Note: the PDK is modified. The flow below ran on ASAP7 with modified .lib files, in which the cells' delays, pin capacitances and power were randomly rescaled. The results are therefore not those of the original ASAP7. The other PDK files (.lef, .gds, wire RC) are unchanged.

===== src/rtl/braun_mul8_seq_if.sv =====
// braun_mul8_seq_if: requester handshake plus 4x4 core nibble/product bus for braun_mul8_seq
interface braun_mul8_seq_if;
    logic        start;
    logic [7:0]  a;
    logic [7:0]  b;
    logic        busy;
    logic        done;
    logic [15:0] p;
    logic [3:0]  mul_a;
    logic [3:0]  mul_b;
    logic [7:0]  mul_p;
    modport slave (input start, a, b, mul_p, output busy, done, p, mul_a, mul_b);
    modport master (output start, a, b, mul_p, input busy, done, p, mul_a, mul_b);
endinterface


===== src/rtl/braun_mul8_seq.sv =====
// braun_mul8_seq: 8x8 unsigned multiply over four cycles through one external 4x4 core
module braun_mul8_seq (
    input logic            clk,
    input logic            rst,
    braun_mul8_seq_if.slave bus
);
    typedef enum logic [1:0] {IDLE, RUN, DONE} state_t;
    state_t      state_q, state_d;
    logic [1:0]  step_q, step_d;
    logic [7:0]  ra_q, ra_d, rb_q, rb_d;
    logic [15:0] acc_q, acc_d, p_q, p_d, part, sum;
    // step[0] selects the high nibble of a, step[1] the high nibble of b
    assign bus.mul_a = (state_q == RUN) ? (step_q[0] ? ra_q[7:4] : ra_q[3:0]) : 4'd0;
    assign bus.mul_b = (state_q == RUN) ? (step_q[1] ? rb_q[7:4] : rb_q[3:0]) : 4'd0;
    assign part = (step_q == 2'd0) ? {8'd0, bus.mul_p} :
                  (step_q == 2'd3) ? {bus.mul_p, 8'd0} : {4'd0, bus.mul_p, 4'd0};
    assign sum = acc_q + part;
    assign bus.busy = (state_q == RUN);
    assign bus.done = (state_q == DONE);
    assign bus.p = p_q;
    always_comb begin
        state_d = state_q;
        step_d = step_q;
        ra_d = ra_q;
        rb_d = rb_q;
        acc_d = acc_q;
        p_d = p_q;
        case (state_q)
            IDLE, DONE: begin
                state_d = bus.start ? RUN : IDLE;
                if (bus.start) begin
                    ra_d = bus.a;
                    rb_d = bus.b;
                    acc_d = 16'd0;
                    step_d = 2'd0;
                end
            end
            RUN: begin
                acc_d = sum;
                step_d = step_q + 2'd1;
                if (step_q == 2'd3) begin
                    p_d = sum;
                    state_d = DONE;
                end
            end
            default: state_d = IDLE;
        endcase
    end
    always_ff @(posedge clk) begin
        if (rst) begin
            state_q <= IDLE;
            step_q <= 2'd0;
            ra_q <= 8'd0;
            rb_q <= 8'd0;
            acc_q <= 16'd0;
            p_q <= 16'd0;
        end else begin
            state_q <= state_d;
            step_q <= step_d;
            ra_q <= ra_d;
            rb_q <= rb_d;
            acc_q <= acc_d;
            p_q <= p_d;
        end
    end
endmodule


===== src/flat_wrapper.sv =====
// flat-port wrapper written by rule: the top's interface ports become plain ports
module braun_mul8_seq_flat 
  (clk, rst, bus_start, bus_a, bus_b, bus_mul_p, bus_busy, bus_done, bus_p, bus_mul_a, bus_mul_b);
  braun_mul8_seq_if bus_i ();
  input logic clk;
  input logic rst;
  input wire logic [$bits(bus_i.start)-1:0] bus_start;
  input wire logic [$bits(bus_i.a)-1:0] bus_a;
  input wire logic [$bits(bus_i.b)-1:0] bus_b;
  input wire logic [$bits(bus_i.mul_p)-1:0] bus_mul_p;
  output wire logic [$bits(bus_i.busy)-1:0] bus_busy;
  output wire logic [$bits(bus_i.done)-1:0] bus_done;
  output wire logic [$bits(bus_i.p)-1:0] bus_p;
  output wire logic [$bits(bus_i.mul_a)-1:0] bus_mul_a;
  output wire logic [$bits(bus_i.mul_b)-1:0] bus_mul_b;
  assign bus_i.start = bus_start;
  assign bus_i.a = bus_a;
  assign bus_i.b = bus_b;
  assign bus_i.mul_p = bus_mul_p;
  assign bus_busy = bus_i.busy;
  assign bus_done = bus_i.done;
  assign bus_p = bus_i.p;
  assign bus_mul_a = bus_i.mul_a;
  assign bus_mul_b = bus_i.mul_b;
  braun_mul8_seq u_core (.clk(clk), .rst(rst), .bus(bus_i));
endmodule

===== config.mk =====
export PLATFORM = asap7
export DESIGN_NAME = braun_mul8_seq_flat
export DESIGN_NICKNAME = d
export VERILOG_FILES = /design/src/rtl/braun_mul8_seq_if.sv /design/src/rtl/braun_mul8_seq.sv /design/src/flat_wrapper.sv
export SDC_FILE = /design/constraint.sdc
export NUM_CORES = 1
export LEC_CHECK = 0
export BC_NLDM_LIB_FILES = /design/modified/asap7sc7p5t_AO_RVT_FF_nldm_211120.lib /design/modified/asap7sc7p5t_INVBUF_RVT_FF_nldm_220122.lib /design/modified/asap7sc7p5t_OA_RVT_FF_nldm_211120.lib /design/modified/asap7sc7p5t_SIMPLE_RVT_FF_nldm_211120.lib /design/modified/asap7sc7p5t_SEQ_RVT_FF_nldm_220123.lib
export BUFFER_PORTS_ARGS = -buffer_cell BUFx2_ASAP7_75t_R
export CORE_MARGIN = 3
export CORE_UTILIZATION = 45
export CORNER = BC
export CTS_BUF_LIST = BUFx4_ASAP7_75t_R
export DETAILED_ROUTE_END_ITERATION = 16
export PLACE_DENSITY_LB_ADDON = 0.25
export SLEW_MARGIN = 15
export SYNTH_ARGS = -nofsm -noshare
export SYNTH_HDL_FRONTEND = slang
export SYNTH_SLANG_ARGS = --single-unit

===== constraint.sdc =====
# times in ps, capacitances in fF
create_clock -name clk -period 1198 [get_ports clk]
set_input_delay 359.4 -clock clk [delete_from_list [all_inputs] [get_ports clk]]
set_output_delay 359.4 -clock clk [all_outputs]
set_load 2 [all_outputs]

===== asap7_excerpts/config.mk =====
# Some lines of asap7/config.mk
# A value set with ?= is a default, which the design's own settings replace.
export DONT_USE_CELLS          = *x1p*_ASAP7* *xp*_ASAP7*
export DONT_USE_CELLS          += SDF* ICG*
export PLACE_DENSITY ?= 0.60
export MIN_ROUTING_LAYER       ?= M2
export MIN_CLK_ROUTING_LAYER   ?= M4
export MAX_ROUTING_LAYER       ?= M7

===== asap7_excerpts/tech.lef =====
# Some lines of asap7/lef/asap7_tech_1x_201209.lef
LAYER M2
  TYPE ROUTING ;
  DIRECTION HORIZONTAL ;
  WIDTH 0.018 ;
  PITCH 0.045 0.036 ;
END M2
LAYER M3
  TYPE ROUTING ;
  DIRECTION VERTICAL ;
  PITCH 0.036 ;
  WIDTH 0.018 ;
END M3
LAYER M4
  TYPE ROUTING ;
  DIRECTION HORIZONTAL ;
  PITCH 0.048 ;
  WIDTH 0.024 ;
END M4
LAYER M5
  TYPE ROUTING ;
  DIRECTION VERTICAL ;
  PITCH 0.048 ;
  WIDTH 0.024 ;
END M5
LAYER M6
  TYPE ROUTING ;
  DIRECTION HORIZONTAL ;
  PITCH 0.064 ;
  WIDTH 0.032 ;
END M6
LAYER M7
  TYPE ROUTING ;
  DIRECTION VERTICAL ;
  PITCH 0.064 ;
  WIDTH 0.032 ;
  TYPE ROUTING ;
  DIRECTION VERTICAL ;
END M7
# Some lines of asap7/lef/asap7sc7p5t_28_R_1x_220121a.lef
SITE asap7sc7p5t
  CLASS CORE ;
  SIZE 0.054 BY 0.270 ;
END asap7sc7p5t

===== asap7_excerpts/setRC.tcl =====
# Some lines of asap7/setRC.tcl
# kohm/um and fF/um, for estimates until the routed wires are extracted.
set_layer_rc -layer M2 -resistance 4.62311E-02 -capacitance 1.84542E-01
set_layer_rc -layer M3 -resistance 3.63251E-02 -capacitance 1.53955E-01
set_layer_rc -layer M4 -resistance 2.03083E-02 -capacitance 1.89434E-01
set_layer_rc -layer M5 -resistance 1.93005E-02 -capacitance 1.71593E-01
set_layer_rc -layer M6 -resistance 1.18619E-02 -capacitance 1.76146E-01
set_layer_rc -layer M7 -resistance 1.25311E-02 -capacitance 1.47030E-01
set_wire_rc -signal -resistance 3.23151E-02 -capacitance 1.73323E-01
set_wire_rc -clock -resistance 5.13971E-02 -capacitance 1.44549E-01

===== asap7_excerpts/modified/cells.lib =====
/* modified .lib: these are not the original PDK's values */
/* Excerpt of the modified library that the flow read. It holds, for a selection of cell families,
   the type with the most instances after synthesis (run 1). Some cells of the worst setup path
   after synthesis (run 1) are included. Delay tables are given for some arcs of that path, cut to
   the rows and columns near its slews and loads. Of an arc's conditions, only those that set its
   delay on the path are kept. Further tables are examples, with their first few index points only.
   Units and nominal conditions, the same in each file, are given once. Everything else is left out.
   */
/* /design/modified/asap7sc7p5t_AO_RVT_FF_nldm_211120.lib (modified) */
library (asap7sc7p5t_AO_RVT_FF_nldm_211120) {
  delay_model : table_lookup;
  capacitive_load_unit (1,ff);
  leakage_power_unit : "1pW";
  time_unit : "1ps";
  voltage_unit : "1V";
  nom_voltage : 0.77;
  lu_table_template (delay_template_7x7_x1) {
    variable_1 : input_net_transition;
    variable_2 : total_output_net_capacitance;
  }
  cell (AO21x1_ASAP7_75t_R) {
    area : 0.08748;
    leakage_power () {
      value : 108.26;
    }
    pin (Y) {
      direction : output;
      function : "(A1 * A2) + (B)";
      max_capacitance : 46.08;
    }
    pin (A1) {
      direction : input;
      capacitance : 0.682009;
    }
    pin (A2) {
      direction : input;
      capacitance : 0.69759;
    }
    pin (B) {
      direction : input;
      capacitance : 0.697909;
    }
  }
  cell (AOI22x1_ASAP7_75t_R) {
    area : 0.1458;
    pin (Y) {
      direction : output;
      function : "(!A1 * !B1) + (!A1 * !B2) + (!A2 * !B1) + (!A2 * !B2)";
      max_capacitance : 46.08;
      timing () {
        related_pin : "A2";
        timing_sense : negative_unate;
        timing_type : combinational;
        when : "(A1 * !B1 * B2)";
        cell_fall (delay_template_7x7_x1) {
          index_1 ("10, 20");
          index_2 ("1.44, 2.88, 5.76");
          values ( \
            "11.3478, 15.0436, 22.3073", \
            "14.2065, 18.6744, 26.0819" \
          );
        }
      }
    }
    pin (A1) {
      direction : input;
      capacitance : 1.3188;
    }
    pin (A2) {
      direction : input;
      capacitance : 1.46846;
    }
    pin (B1) {
      direction : input;
      capacitance : 1.21351;
    }
    pin (B2) {
      direction : input;
      capacitance : 1.37342;
    }
  }
}
/* /design/modified/asap7sc7p5t_INVBUF_RVT_FF_nldm_220122.lib (modified) */
library (asap7sc7p5t_INVBUF_RVT_FF_nldm_211120) {
  lu_table_template (delay_template_7x7_x1) {
    variable_1 : input_net_transition;
    variable_2 : total_output_net_capacitance;
  }
  cell (BUFx2_ASAP7_75t_R) {
    area : 0.0729;
    leakage_power () {
      value : 146.124;
    }
    pin (Y) {
      direction : output;
      function : "A";
      max_capacitance : 92.16;
      timing () {
        related_pin : "A";
        timing_sense : positive_unate;
        timing_type : combinational;
        cell_rise (delay_template_7x7_x1) {
          index_1 ("5, 10");
          index_2 ("1.44, 2.88, 5.76");
          values ( \
            "14.6296, 17.2662, 21.9415", \
            "16.3875, 19.0174, 23.6955" \
          );
        }
      }
    }
    pin (A) {
      direction : input;
      capacitance : 0.542419;
    }
  }
  cell (INVx1_ASAP7_75t_R) {
    area : 0.04374;
    leakage_power () {
      value : 75.0173;
    }
    pin (Y) {
      direction : output;
      function : "!A";
      max_capacitance : 46.08;
      timing () {
        related_pin : "A";
        timing_sense : negative_unate;
        timing_type : combinational;
        cell_fall (delay_template_7x7_x1) {
          index_1 ("5, 10, 20");
          index_2 ("1.44, 2.88");
          values ( \
            "6.05985, 9.24288", \
            "7.53987, 10.8012", \
            "9.65219, 13.641" \
          );
        }
      }
    }
    pin (A) {
      direction : input;
      capacitance : 0.683716;
    }
  }
}
/* /design/modified/asap7sc7p5t_OA_RVT_FF_nldm_211120.lib (modified) */
library (asap7sc7p5t_OA_RVT_FF_nldm_211120) {
  lu_table_template (delay_template_7x7_x1) {
    variable_1 : input_net_transition;
    variable_2 : total_output_net_capacitance;
  }
  power_lut_template (power_template_7x7_x1) {
    variable_1 : input_transition_time;
    variable_2 : total_output_net_capacitance;
  }
  cell (OA211x2_ASAP7_75t_R) {
    area : 0.11664;
    leakage_power () {
      value : 282.366;
    }
    pin (Y) {
      direction : output;
      function : "(A1 * B * C) + (A2 * B * C)";
      max_capacitance : 92.16;
      timing () {
        related_pin : "A1";
        timing_sense : positive_unate;
        timing_type : combinational;
        cell_fall (delay_template_7x7_x1) {
          index_1 ("10, 20");
          index_2 ("1.44, 2.88");
          values ( \
            "23.6158, 26.4415", \
            "25.7927, 28.6013" \
          );
        }
      }
      internal_power () {
        related_pin : "C";
        when : "(!A1 * A2 * B)";
        rise_power (power_template_7x7_x1) {
          index_1 ("5, 10");
          index_2 ("1.44, 2.88, 5.76");
          values ( \
            "0.416018, 0.426894, 0.443633", \
            "0.41216, 0.422668, 0.439551" \
          );
        }
      }
    }
    pin (A1) {
      direction : input;
      capacitance : 0.551989;
    }
    pin (A2) {
      direction : input;
      capacitance : 0.581827;
    }
    pin (B) {
      direction : input;
      capacitance : 0.445757;
    }
    pin (C) {
      direction : input;
      capacitance : 0.456206;
    }
  }
}
/* /design/modified/asap7sc7p5t_SIMPLE_RVT_FF_nldm_211120.lib (modified) */
library (asap7sc7p5t_SIMPLE_RVT_FF_nldm_250407) {
  lu_table_template (delay_template_7x7) {
    variable_1 : input_net_transition;
    variable_2 : total_output_net_capacitance;
  }
  power_lut_template (power_template_7x7) {
    variable_1 : input_transition_time;
    variable_2 : total_output_net_capacitance;
  }
  cell (AND2x2_ASAP7_75t_R) {
    area : 0.08748;
    cell_leakage_power : 159.018;
    leakage_power () {
      value : 159.018;
    }
    pin (Y) {
      direction : output;
      function : "(A * B)";
      max_capacitance : 92.16;
    }
    pin (A) {
      direction : input;
      capacitance : 0.559872;
    }
    pin (B) {
      direction : input;
      capacitance : 0.571241;
    }
  }
  cell (AND4x2_ASAP7_75t_R) {
    area : 0.11664;
    pin (Y) {
      direction : output;
      function : "(A * B * C * D)";
      max_capacitance : 92.16;
      timing () {
        related_pin : "C";
        timing_sense : positive_unate;
        timing_type : combinational;
        cell_fall (delay_template_7x7) {
          index_1 ("10, 20");
          index_2 ("2.88, 5.76");
          values ( \
            "13.6697, 16.6418", \
            "16.2387, 19.2158" \
          );
        }
      }
    }
    pin (A) {
      direction : input;
      capacitance : 0.65028;
    }
    pin (B) {
      direction : input;
      capacitance : 0.607506;
    }
    pin (C) {
      direction : input;
      capacitance : 0.605253;
    }
    pin (D) {
      direction : input;
      capacitance : 0.622807;
    }
  }
  cell (FAx1_ASAP7_75t_R) {
    area : 0.20412;
    pin (CON) {
      direction : output;
      function : "(!A * !B) + (!A * !CI) + (!B * !CI)";
      max_capacitance : 46.08;
      timing () {
        related_pin : "B";
        timing_sense : negative_unate;
        timing_type : combinational;
        when : "(!A * CI)";
        cell_rise (delay_template_7x7) {
          index_1 ("5, 10, 20");
          index_2 ("2.88, 5.76");
          values ( \
            "31.2937, 48.814", \
            "33.0144, 50.6151", \
            "36.5887, 54.2891" \
          );
        }
      }
    }
    pin (SN) {
      direction : output;
      function : "(A * B * !CI) + (A * !B * CI) + (!A * B * CI) + (!A * !B * !CI)";
      max_capacitance : 46.08;
    }
    pin (A) {
      direction : input;
      capacitance : 1.92068;
    }
    pin (B) {
      direction : input;
      capacitance : 2.10746;
    }
    pin (CI) {
      direction : input;
      capacitance : 1.55221;
    }
  }
  cell (MAJx2_ASAP7_75t_R) {
    area : 0.13122;
    cell_leakage_power : 287.271;
    leakage_power () {
      value : 287.271;
    }
    pin (Y) {
      direction : output;
      function : "(A * B) + (A * C) + (B * C)";
      max_capacitance : 92.16;
    }
    pin (A) {
      direction : input;
      capacitance : 0.620484;
    }
    pin (B) {
      direction : input;
      capacitance : 1.17566;
    }
    pin (C) {
      direction : input;
      capacitance : 1.01244;
    }
  }
  cell (NAND2x1_ASAP7_75t_R) {
    area : 0.08748;
    cell_leakage_power : 104.423;
    leakage_power () {
      value : 104.423;
    }
    pin (Y) {
      direction : output;
      function : "(!A) + (!B)";
      max_capacitance : 46.08;
      timing () {
        related_pin : "A";
        timing_sense : negative_unate;
        timing_type : combinational;
        cell_rise (delay_template_7x7) {
          index_1 ("5, 10, 20");
          index_2 ("0.72, 1.44, 2.88");
          values ( \
            "8.84063, 11.1232, 15.5602", \
            "10.7091, 13.0053, 17.4726", \
            "14.0155, 16.7476, 21.391" \
          );
        }
      }
      internal_power () {
        related_pin : "B";
        rise_power (power_template_7x7) {
          index_1 ("5, 10");
          index_2 ("0.72, 1.44");
          values ( \
            "0.437696, 0.478544", \
            "0.399205, 0.434644" \
          );
        }
      }
    }
    pin (A) {
      direction : input;
      capacitance : 1.03582;
    }
    pin (B) {
      direction : input;
      capacitance : 1.03733;
    }
  }
  cell (NOR2x1_ASAP7_75t_R) {
    area : 0.08748;
    cell_leakage_power : 82.1125;
    leakage_power () {
      value : 82.1125;
    }
    pin (Y) {
      direction : output;
      function : "(!A * !B)";
      max_capacitance : 46.08;
      timing () {
        related_pin : "A";
        timing_sense : negative_unate;
        timing_type : combinational;
        cell_rise (delay_template_7x7) {
          index_1 ("5, 10");
          index_2 ("0.72, 1.44");
          values ( \
            "5.62883, 7.19599", \
            "6.63989, 8.25707" \
          );
        }
      }
    }
    pin (A) {
      direction : input;
      capacitance : 1.40538;
    }
    pin (B) {
      direction : input;
      capacitance : 1.42441;
    }
  }
  cell (OR2x2_ASAP7_75t_R) {
    area : 0.08748;
    cell_leakage_power : 164.47;
    leakage_power () {
      value : 164.47;
    }
    pin (Y) {
      direction : output;
      function : "(A) + (B)";
      max_capacitance : 92.16;
      timing () {
        related_pin : "B";
        timing_sense : positive_unate;
        timing_type : combinational;
        cell_fall (delay_template_7x7) {
          index_1 ("5, 10, 20, 40");
          index_2 ("1.44, 2.88");
          values ( \
            "21.417, 24.6474", \
            "23.3847, 26.6208", \
            "27.3833, 30.6013", \
            "33.4697, 36.805" \
          );
        }
      }
    }
    pin (A) {
      direction : input;
      capacitance : 0.551154;
    }
    pin (B) {
      direction : input;
      capacitance : 0.54916;
    }
  }
  cell (XNOR2x2_ASAP7_75t_R) {
    area : 0.16038;
    cell_leakage_power : 301.012;
    leakage_power () {
      value : 301.012;
    }
    pin (Y) {
      direction : output;
      function : "(A * B) + (!A * !B)";
      max_capacitance : 92.16;
      timing () {
        related_pin : "A";
        timing_sense : non_unate;
        timing_type : combinational;
        cell_rise (delay_template_7x7) {
          index_1 ("5, 10, 20");
          index_2 ("1.44, 2.88, 5.76");
          values ( \
            "19.0765, 21.1625, 24.9076", \
            "20.1394, 22.2304, 25.9718", \
            "21.9999, 24.0882, 27.8392" \
          );
        }
      }
    }
    pin (A) {
      direction : input;
      capacitance : 1.40691;
    }
    pin (B) {
      direction : input;
      capacitance : 1.31864;
    }
  }
}
/* /design/modified/asap7sc7p5t_SEQ_RVT_FF_nldm_220123.lib (modified) */
library (asap7sc7p5t_SEQ_RVT_FF_nldm_220123) {
  lu_table_template (delay_template_7x7) {
    variable_1 : input_net_transition;
    variable_2 : total_output_net_capacitance;
  }
  power_lut_template (passive_power_template_7x1) {
    variable_1 : input_transition_time;
  }
  cell (DFFHQNx1_ASAP7_75t_R) {
    area : 0.2916;
    leakage_power () {
      value : 223.033;
    }
    pin (QN) {
      direction : output;
      function : "IQN";
      max_capacitance : 46.08;
      timing () {
        related_pin : "CLK";
        timing_sense : non_unate;
        timing_type : rising_edge;
        cell_rise (delay_template_7x7) {
          index_1 ("5, 10");
          index_2 ("0.72, 1.44");
          values ( \
            "40.5059, 44.5034", \
            "42.3934, 46.3432" \
          );
        }
      }
    }
    pin (CLK) {
      direction : input;
      capacitance : 0.621192;
      internal_power () {
        when : "(!D * !QN)";
        fall_power (passive_power_template_7x1) {
          index_1 ("5, 10");
          values ( \
            "0.854027, 0.847134" \
          );
        }
      }
    }
    pin (D) {
      direction : input;
      capacitance : 0.739406;
    }
    ff (IQN,IQNN) {
      clocked_on : "CLK";
      next_state : "!D";
    }
  }
}

(results with the modified .lib)
# Cells and area after synthesis (run 1), for the excerpt's cell types
[synth_cell_usage]
columns = ["cell_type", "n", "area_um2"]
rows = [
  ["DFFHQNx1", 52, 15.163],
  ["INVx1", 51, 2.231],
  ["NAND2x1", 43, 3.762],
  ["OA211x2", 41, 4.782],
  ["AND2x2", 28, 2.449],
  ["BUFx2", 22, 1.604],
  ["NOR2x1", 21, 1.837],
  ["OR2x2", 19, 1.662],
  ["AO21x1", 18, 1.575],
  ["XNOR2x2", 16, 2.566],
  ["MAJx2", 9, 1.181],
  ["AOI22x1", 2, 0.292],
  ["FAx1", 1, 0.204],
  ["AND4x2", 1, 0.117],
  ["types not in the excerpt (26)", 112, 13.691],
  ["all cells", 436, 53.115],
]

# Slew, load and delay along the worst setup path after synthesis (run 1)
# OpenSTA, ideal clock, no wires.
[synth_path_start]
path_kind = "input to register"
port_arrival_ps = 359.4
[synth_arcs]
columns = ["cell_type", "arc", "edges", "in_slew_ps", "fanout", "load_fF", "arc_delay_ps"]
rows = [
  ["AND3x1", "B -> Y", "rise -> rise", 0.0, 1, 0.68, 12.6],
  ["INVx1", "A -> Y", "rise -> fall", 7.3, 1, 2.11, 8.2],
  ["FAx1", "B -> CON", "fall -> rise", 11.5, 4, 3.62, 38.1],
  ["AO31x2", "B -> Y", "rise -> rise", 69.8, 1, 0.53, 36.5],
  ["AO32x1", "B1 -> Y", "rise -> rise", 11.4, 1, 1.47, 26.5],
  ["AOI22x1", "A2 -> Y", "rise -> fall", 17.6, 2, 2.21, 15.8],
  ["MAJx2", "C -> Y", "fall -> fall", 24.6, 1, 0.70, 27.2],
  ["AO21x1", "B -> Y", "fall -> fall", 9.2, 3, 2.30, 25.1],
  ["AND4x2", "C -> Y", "fall -> fall", 18.1, 4, 4.81, 17.7],
  ["OR2x2", "B -> Y", "fall -> fall", 11.8, 3, 2.35, 26.2],
  ["OA211x2", "A1 -> Y", "fall -> fall", 13.7, 1, 0.59, 22.8],
  ["AO221x1", "C -> Y", "fall -> fall", 9.2, 1, 0.74, 27.0],
]
[synth_capture]
t_arrival_ps = 643.0
required_time_ps = 1184.6
slack_ps = 541.6

(results with the modified .lib)
==> results.cfg, run 1 <==
[worst_setup_path]
end_kind = output port
worstPathRequired_ps = 839
crit_path_top_delay_cell = DFFHQNx1
cpPeakStageDelay_ps = 67
critPathKind = reg -> out
crit_chain = INVx1 -> NAND2x1 -> INVx1 -> OA211x2 -> BUFx2
worstPathMaxFanout = 19
critPathLaunchType = flop
cpMostUsedCell = INVx1
arrival_ps = 341

[route]
m4WireLength_um = 123
remaining_drc_errors = 0
route.m3.wl_um = 539
ant_nets = 0
avgViaCountPerCell = 7.029
m2Wirelength_um = 457
wire_per_inst_um = 2.154
drt_pass1_iterations = 4
initialDrtViolationCount = 130
dr_total_vias = 3845
wirelength_mm = 1.178

[clock_network]
clk_latency_ps = 54
cts-resized-gates = 0
cts-buffers-inserted = 5
post_cts.repair.setup_buffers = 0
ctsHoldBuffers = 0
path_clk_slew_ps = 28
h-tree-depth = 2
root_buffer = BUFx4
cts_tree = built
cts.sinks = 52
cts_buffer_depth = 2

[floorplanning]
initial_core_util_pct = 46.71
core-area_um2 = 113.7
row_count = 39
dieWidth_um = 16.86
io_pins = 53
die_y_um = 16.86
die_area_um2 = 284.4

[pwr]
power_w = 0.0001820
power_density_nw_per_um2 = 3159
p_sw_share_pct = 28.65
combPwrFrac_pct = 30.3
seq_power_share_pct = 46.8
clkPwrFrac_pct = 22.9
leakage_nw = 70.40
power.internal_w = 0.0001298
vdd_ir_drop_max_mv = 1.371
switching_power_w = 0.00005215

[sta]
fin_worst_skew_ps = 3.899
tns_ps = 0
tightest_slew_ps = 201.4
setup_violations = 0
fin_crit_sh_pct = 58.45
period_needed_ps = 700.3
max-slew-margin-rel_pct = 37.05
hold_viol_final = 0
finalMaxSlewViolations = 0
fmaxAchievable_mhz = 1428
rsz0062_at_grt = false
hold_slack_ps = 51.42

[grt]
grt_util_m2_pct = 10.11
grt_overflow = 0
grt_start_max_net_pins = 44
grt_pass1_wl_mm = 1.809
grt_pass1_vias = 3580
grt_use_total_pct = 4.933
grt_use_m4_pct = 2.695
groute.layer.m3.usage_pct = 9.305
busiest_layer = M2

[cells_and_area]
syn_to_final_growth_pct = 8.482
diodes = 0
nNetsFinal = 496
final_cell_mix = 52 x BUFx2, 52 x DFFHQNx1, 51 x INVx1
fill_cells = 627
finalInstanceArea_um2 = 57.62
drive_gt1_share_pct = 46.48

[placement]
dpl.hpwl_um = 878.8
io_buffers = 52
gp_congestion = 0.5428
place_area_um2 = 56.85

[synth]
synth_seq_cells = 52
synthDistinctLibCells = 40
syn_avg_cell_area_um2 = 0.1218
synth_seq_area_share_pct = 28.55
synth_warnings = 1
syn_nets = 464
postSynthCellCount = 436
synth.largest_area_cell = DFFHQNx1
synth.area.top_cells = DFFHQNx1 29%, OA211x2 9.0%, NAND2x1 7.1%
syn_area_um2 = 53.12
synth.top_cell.area_share_pct = 28.55

[run]
max-cap-violations = 0

[min_path]
hold_path_class = reg -> reg

[run_status]
status = completed
## cell usage after synthesis
| library cell | number |
|---|---|
| AND2x2 | 28 |
| AND3x1 | 9 |
| AND4x1 | 4 |
| AND4x2 | 1 |
| AND5x1 | 1 |
| AO21x1 | 18 |
| AO221x1 | 6 |
| AO31x2 | 1 |
| AO32x1 | 3 |
| AO33x2 | 1 |
| AOI211x1 | 2 |
| AOI21x1 | 4 |
| AOI221x1 | 1 |
| AOI22x1 | 2 |
| BUFx12f | 1 |
| BUFx2 | 22 |
| BUFx3 | 2 |
| BUFx6f | 2 |
| DFFHQNx1 | 52 |
| FAx1 | 1 |
| INVx1 | 51 |
| INVx4 | 1 |
| MAJx2 | 9 |
| NAND2x1 | 43 |
| NOR2x1 | 21 |
| NOR3x1 | 3 |
| OA211x2 | 41 |
| OA21x2 | 26 |
| OA222x2 | 1 |
| OA22x2 | 1 |
| OA31x2 | 5 |
| OA33x2 | 1 |
| OAI21x1 | 5 |
| OAI22x1 | 4 |
| OR2x2 | 19 |
| OR3x1 | 18 |
| OR4x1 | 2 |
| XNOR2x1 | 1 |
| XNOR2x2 | 16 |
| XOR2x2 | 7 |
## logic make-up (layout without fill, tap and decap cells)
kind of cell | after synthesis | in the layout | share of synthesized area (%)
simple gates | 149 | 149 | 25.23
compound gates | 122 | 122 | 27.59
buf+inv | 79 | 112 | 8.757
flops | 52 | 52 | 28.55
xor+xnor | 24 | 24 | 7.274
fa+ha+maj | 10 | 10 | 2.608
## worst paths after layout
check / to / depth (start not counted) / slack [ps] / startpoint
max reg2reg: u_core.acc_q[14] / 13 / 729 / u_core.step_q[0]
max: bus_mul_a[1] / 5 / 498 / u_core.state_q[0]
min: u_core.bus.p[15] / 2 / 51 / u_core.bus.p[15]
min reg2reg: u_core.bus.p[15] / 2 / 51 / u_core.bus.p[15]
## flip-flops by register name, summed over array words and instances (netlist names)
register	cells
u_core.bus.p	16
u_core.ra_q	8
u_core.state_q	2
u_core.step_q	2
u_core.acc_q	16
u_core.rb_q	8
## layout make-up
class                           instances  area [um^2]  area share [%]
Multi-Input combinational cell        305        33.30           57.79
Sequential cell                        52        15.16           26.32
Timing Repair Buffer                   52        3.791           6.579
Inverter                               52        2.318           4.023
Tap cell                               78        2.274           3.947
Clock buffer                            5       0.5103          0.8856
Clock inverter                          3       0.2624          0.4555
## routing by layer
metal  vias to the layer above  part of all wire (%)
M7                           -                     0
M6                           0                     0
M5                           0                   4.8
M4                          39                    10
M3                         156                    46
M2                        2098                    39
M1                        1552                     -
## power groups by stage
stage / combinational [W] / clock, W / sequential (W)
after floorplan: 0.0000515 / 0 / 0.0000862
after global placement: 0.0000548 / 0 / 0.0000881
after detailed placement: 0.0000552 / 0 / 0.0000881
after CTS: 0.0000553 / 0.0000424 / 0.0000851
after global routing: 0.0000572 / 0.0000444 / 0.0000854
final: 0.0000552 / 0.0000417 / 0.0000851
## worst max-delay path, delay by kind of cell, from the launching register on
kind | cells | cell delay (ps)
compound gates | 1 | 51
simple gates | 1 | 58
buf+inv | 3 | 107
flops | 1 | 67
## metrics by stage
step	cells	worst slack (ps)	utilization (%)
after floorplan	436	541.6	-
after global placement	539	514.1	49.99
after CTS	547	497.6	50.67
final	547	497.7	50.67
after global routing	547	481.3	50.67
after detailed placement	539	508.6	49.99
Power figures use the tool's default switching activity.
==> inputs of run 2 (changes only) <==
Clock period 1198 ps to 630 ps, I/O delays scaled along.
(results with the modified .lib)
==> results.cfg, run 2 (synthesized netlist as in run 1, its figures left out) <==
[clock_network]
post_cts.repair.setup_buffers = 0
ctsHoldBuffers = 0
h-tree-depth = 2
clk_latency_ps = 55
path_clk_slew_ps = 28
cts.sinks = 52
root_buffer = BUFx4
cts_buffer_depth = 2
cts-buffers-inserted = 5
cts-resized-gates = 0
cts_tree = built

[worst_setup_path]
regToRegSetupSlack_ps = 175
crit_path_top_delay_cell = DFFHQNx1
worstPathRequired_ps = 441
arrival_ps = 335
r2r_cells = 13
critPathLaunchType = flop
end_kind = output port
cpMostUsedCell = INVx1
worstPathMaxFanout = 19
timing.rr.end = u_core.acc_q[14]
crit_chain = INVx1 -> NAND2x1 -> INVx1 -> OA211x2 -> BUFx2
rr_startpoint = u_core.step_q[1]
cpPeakStageDelay_ps = 67
critPathKind = reg -> out

[route]
m2Wirelength_um = 455
drt_pass1_iterations = 2
route.m3.wl_um = 508
remaining_drc_errors = 0
initialDrtViolationCount = 109
avgViaCountPerCell = 7.119
ant_nets = 0
wire_per_inst_um = 2.117
wirelength_mm = 1.160
dr_total_vias = 3901
m4WireLength_um = 129

[min_path]
holdPathEnd = u_core.bus.p[15]
hold_depth = 2
hold_path_class = reg -> reg
hp-start = u_core.bus.p[15]

[sta]
fin_crit_sh_pct = 83.14
max-slew-margin-rel_pct = 36.85
tns_ps = 0
finalMaxSlewViolations = 0
fin_worst_skew_ps = 5.065
hold_viol_final = 0
tightest_slew_ps = 202.1
period_needed_ps = 523.8
rsz0062_at_grt = false
worst_slack_ps = 106.2
setup_violations = 0
fmaxAchievable_mhz = 1909

[pwr]
leakage_nw = 70.60
vdd_ir_drop_max_mv = 2.511
power_w = 0.0003458
power_density_nw_per_um2 = 5993

[grt]
grt_use_total_pct = 4.798
grt_overflow = 0
grt_pass1_wl_mm = 1.782
grt_pass1_vias = 3509
grt_start_max_net_pins = 44

[placement]
post-place-ws_ps = 109.4
gp_congestion = 0.5420
io_buffers = 52
dpl.hpwl_um = 877.5

[cells_and_area]
drive_gt1_share_pct = 46.60
syn_to_final_growth_pct = 8.647
final_cell_mix = 52 x BUFx2, 52 x DFFHQNx1, 51 x INVx1
diodes = 0
nNetsFinal = 497
fin_util_pct = 50.74

[floorplanning]
initial_core_util_pct = 46.71
core-area_um2 = 113.7
die_area_um2 = 284.4
die_y_um = 16.86
dieWidth_um = 16.86
io_pins = 53
row_count = 39

[run_status]
status = completed

[run]
max-cap-violations = 0
-- run 2: worst max-delay path by stage --
stage | depth (start not counted) | end | from | slack [ps]
after floorplan | 12 | u_core.acc_q[14] | bus_mul_p[0] | 144
after global placement | 13 | u_core.acc_q[14] | bus_mul_p[0] | 116
after detailed placement | 13 | u_core.acc_q[14] | bus_mul_p[0] | 109
after CTS | 5 | bus_mul_a[1] | u_core.state_q[0] | 103
after global routing | 5 | bus_mul_a[1] | u_core.state_q[0] | 87
final | 5 | bus_mul_a[1] | u_core.state_q[0] | 106
-- run 2: metal layers --
metal	global-route usage (%)	part of all wire (%)
M7	0	0
M6	0	0
M5	2.108	5.8
M4	2.227	11
M3	8.680	44
M2	10.48	39
-- run 2: cell type report --
type,instances,area (um^2)
fillers,613,56.02
multi-input cells,305,33.30
flip-flops and latches,52,15.16
repair buffers,53,3.878
inverters,52,2.318
well taps,78,2.274
clock buffers,5,0.5103
clock inverters,3,0.2624
-- run 2: power by group --
group          switching (W)  internal (W)
combinational      0.0000430     0.0000630
clock              0.0000500     0.0000296
sequential        0.00000611      0.000154
-- run 2: through the flow --
| stage | instance area (um^2) | std cells | hold WS [ps] |
|---|---|---|---|
| 2_1_floorplan | 53.11 | 436 | 48.95 |
| 3_3_place_gp | 56.93 | 540 | 50.47 |
| 3_5_place_dp | 56.93 | 540 | 50.25 |
| 4_1_cts | 57.71 | 548 | 51.66 |
| 5_1_grt | 57.71 | 548 | 53.59 |
| 6_report | 57.71 | 548 | 51.62 |
-- run 2: critical path: cells and delay by family, from the launching register on --
family	cells	cell delay (ps)
buf+inv	3	105
flops	1	67
simple gates	1	55
compound gates	1	51
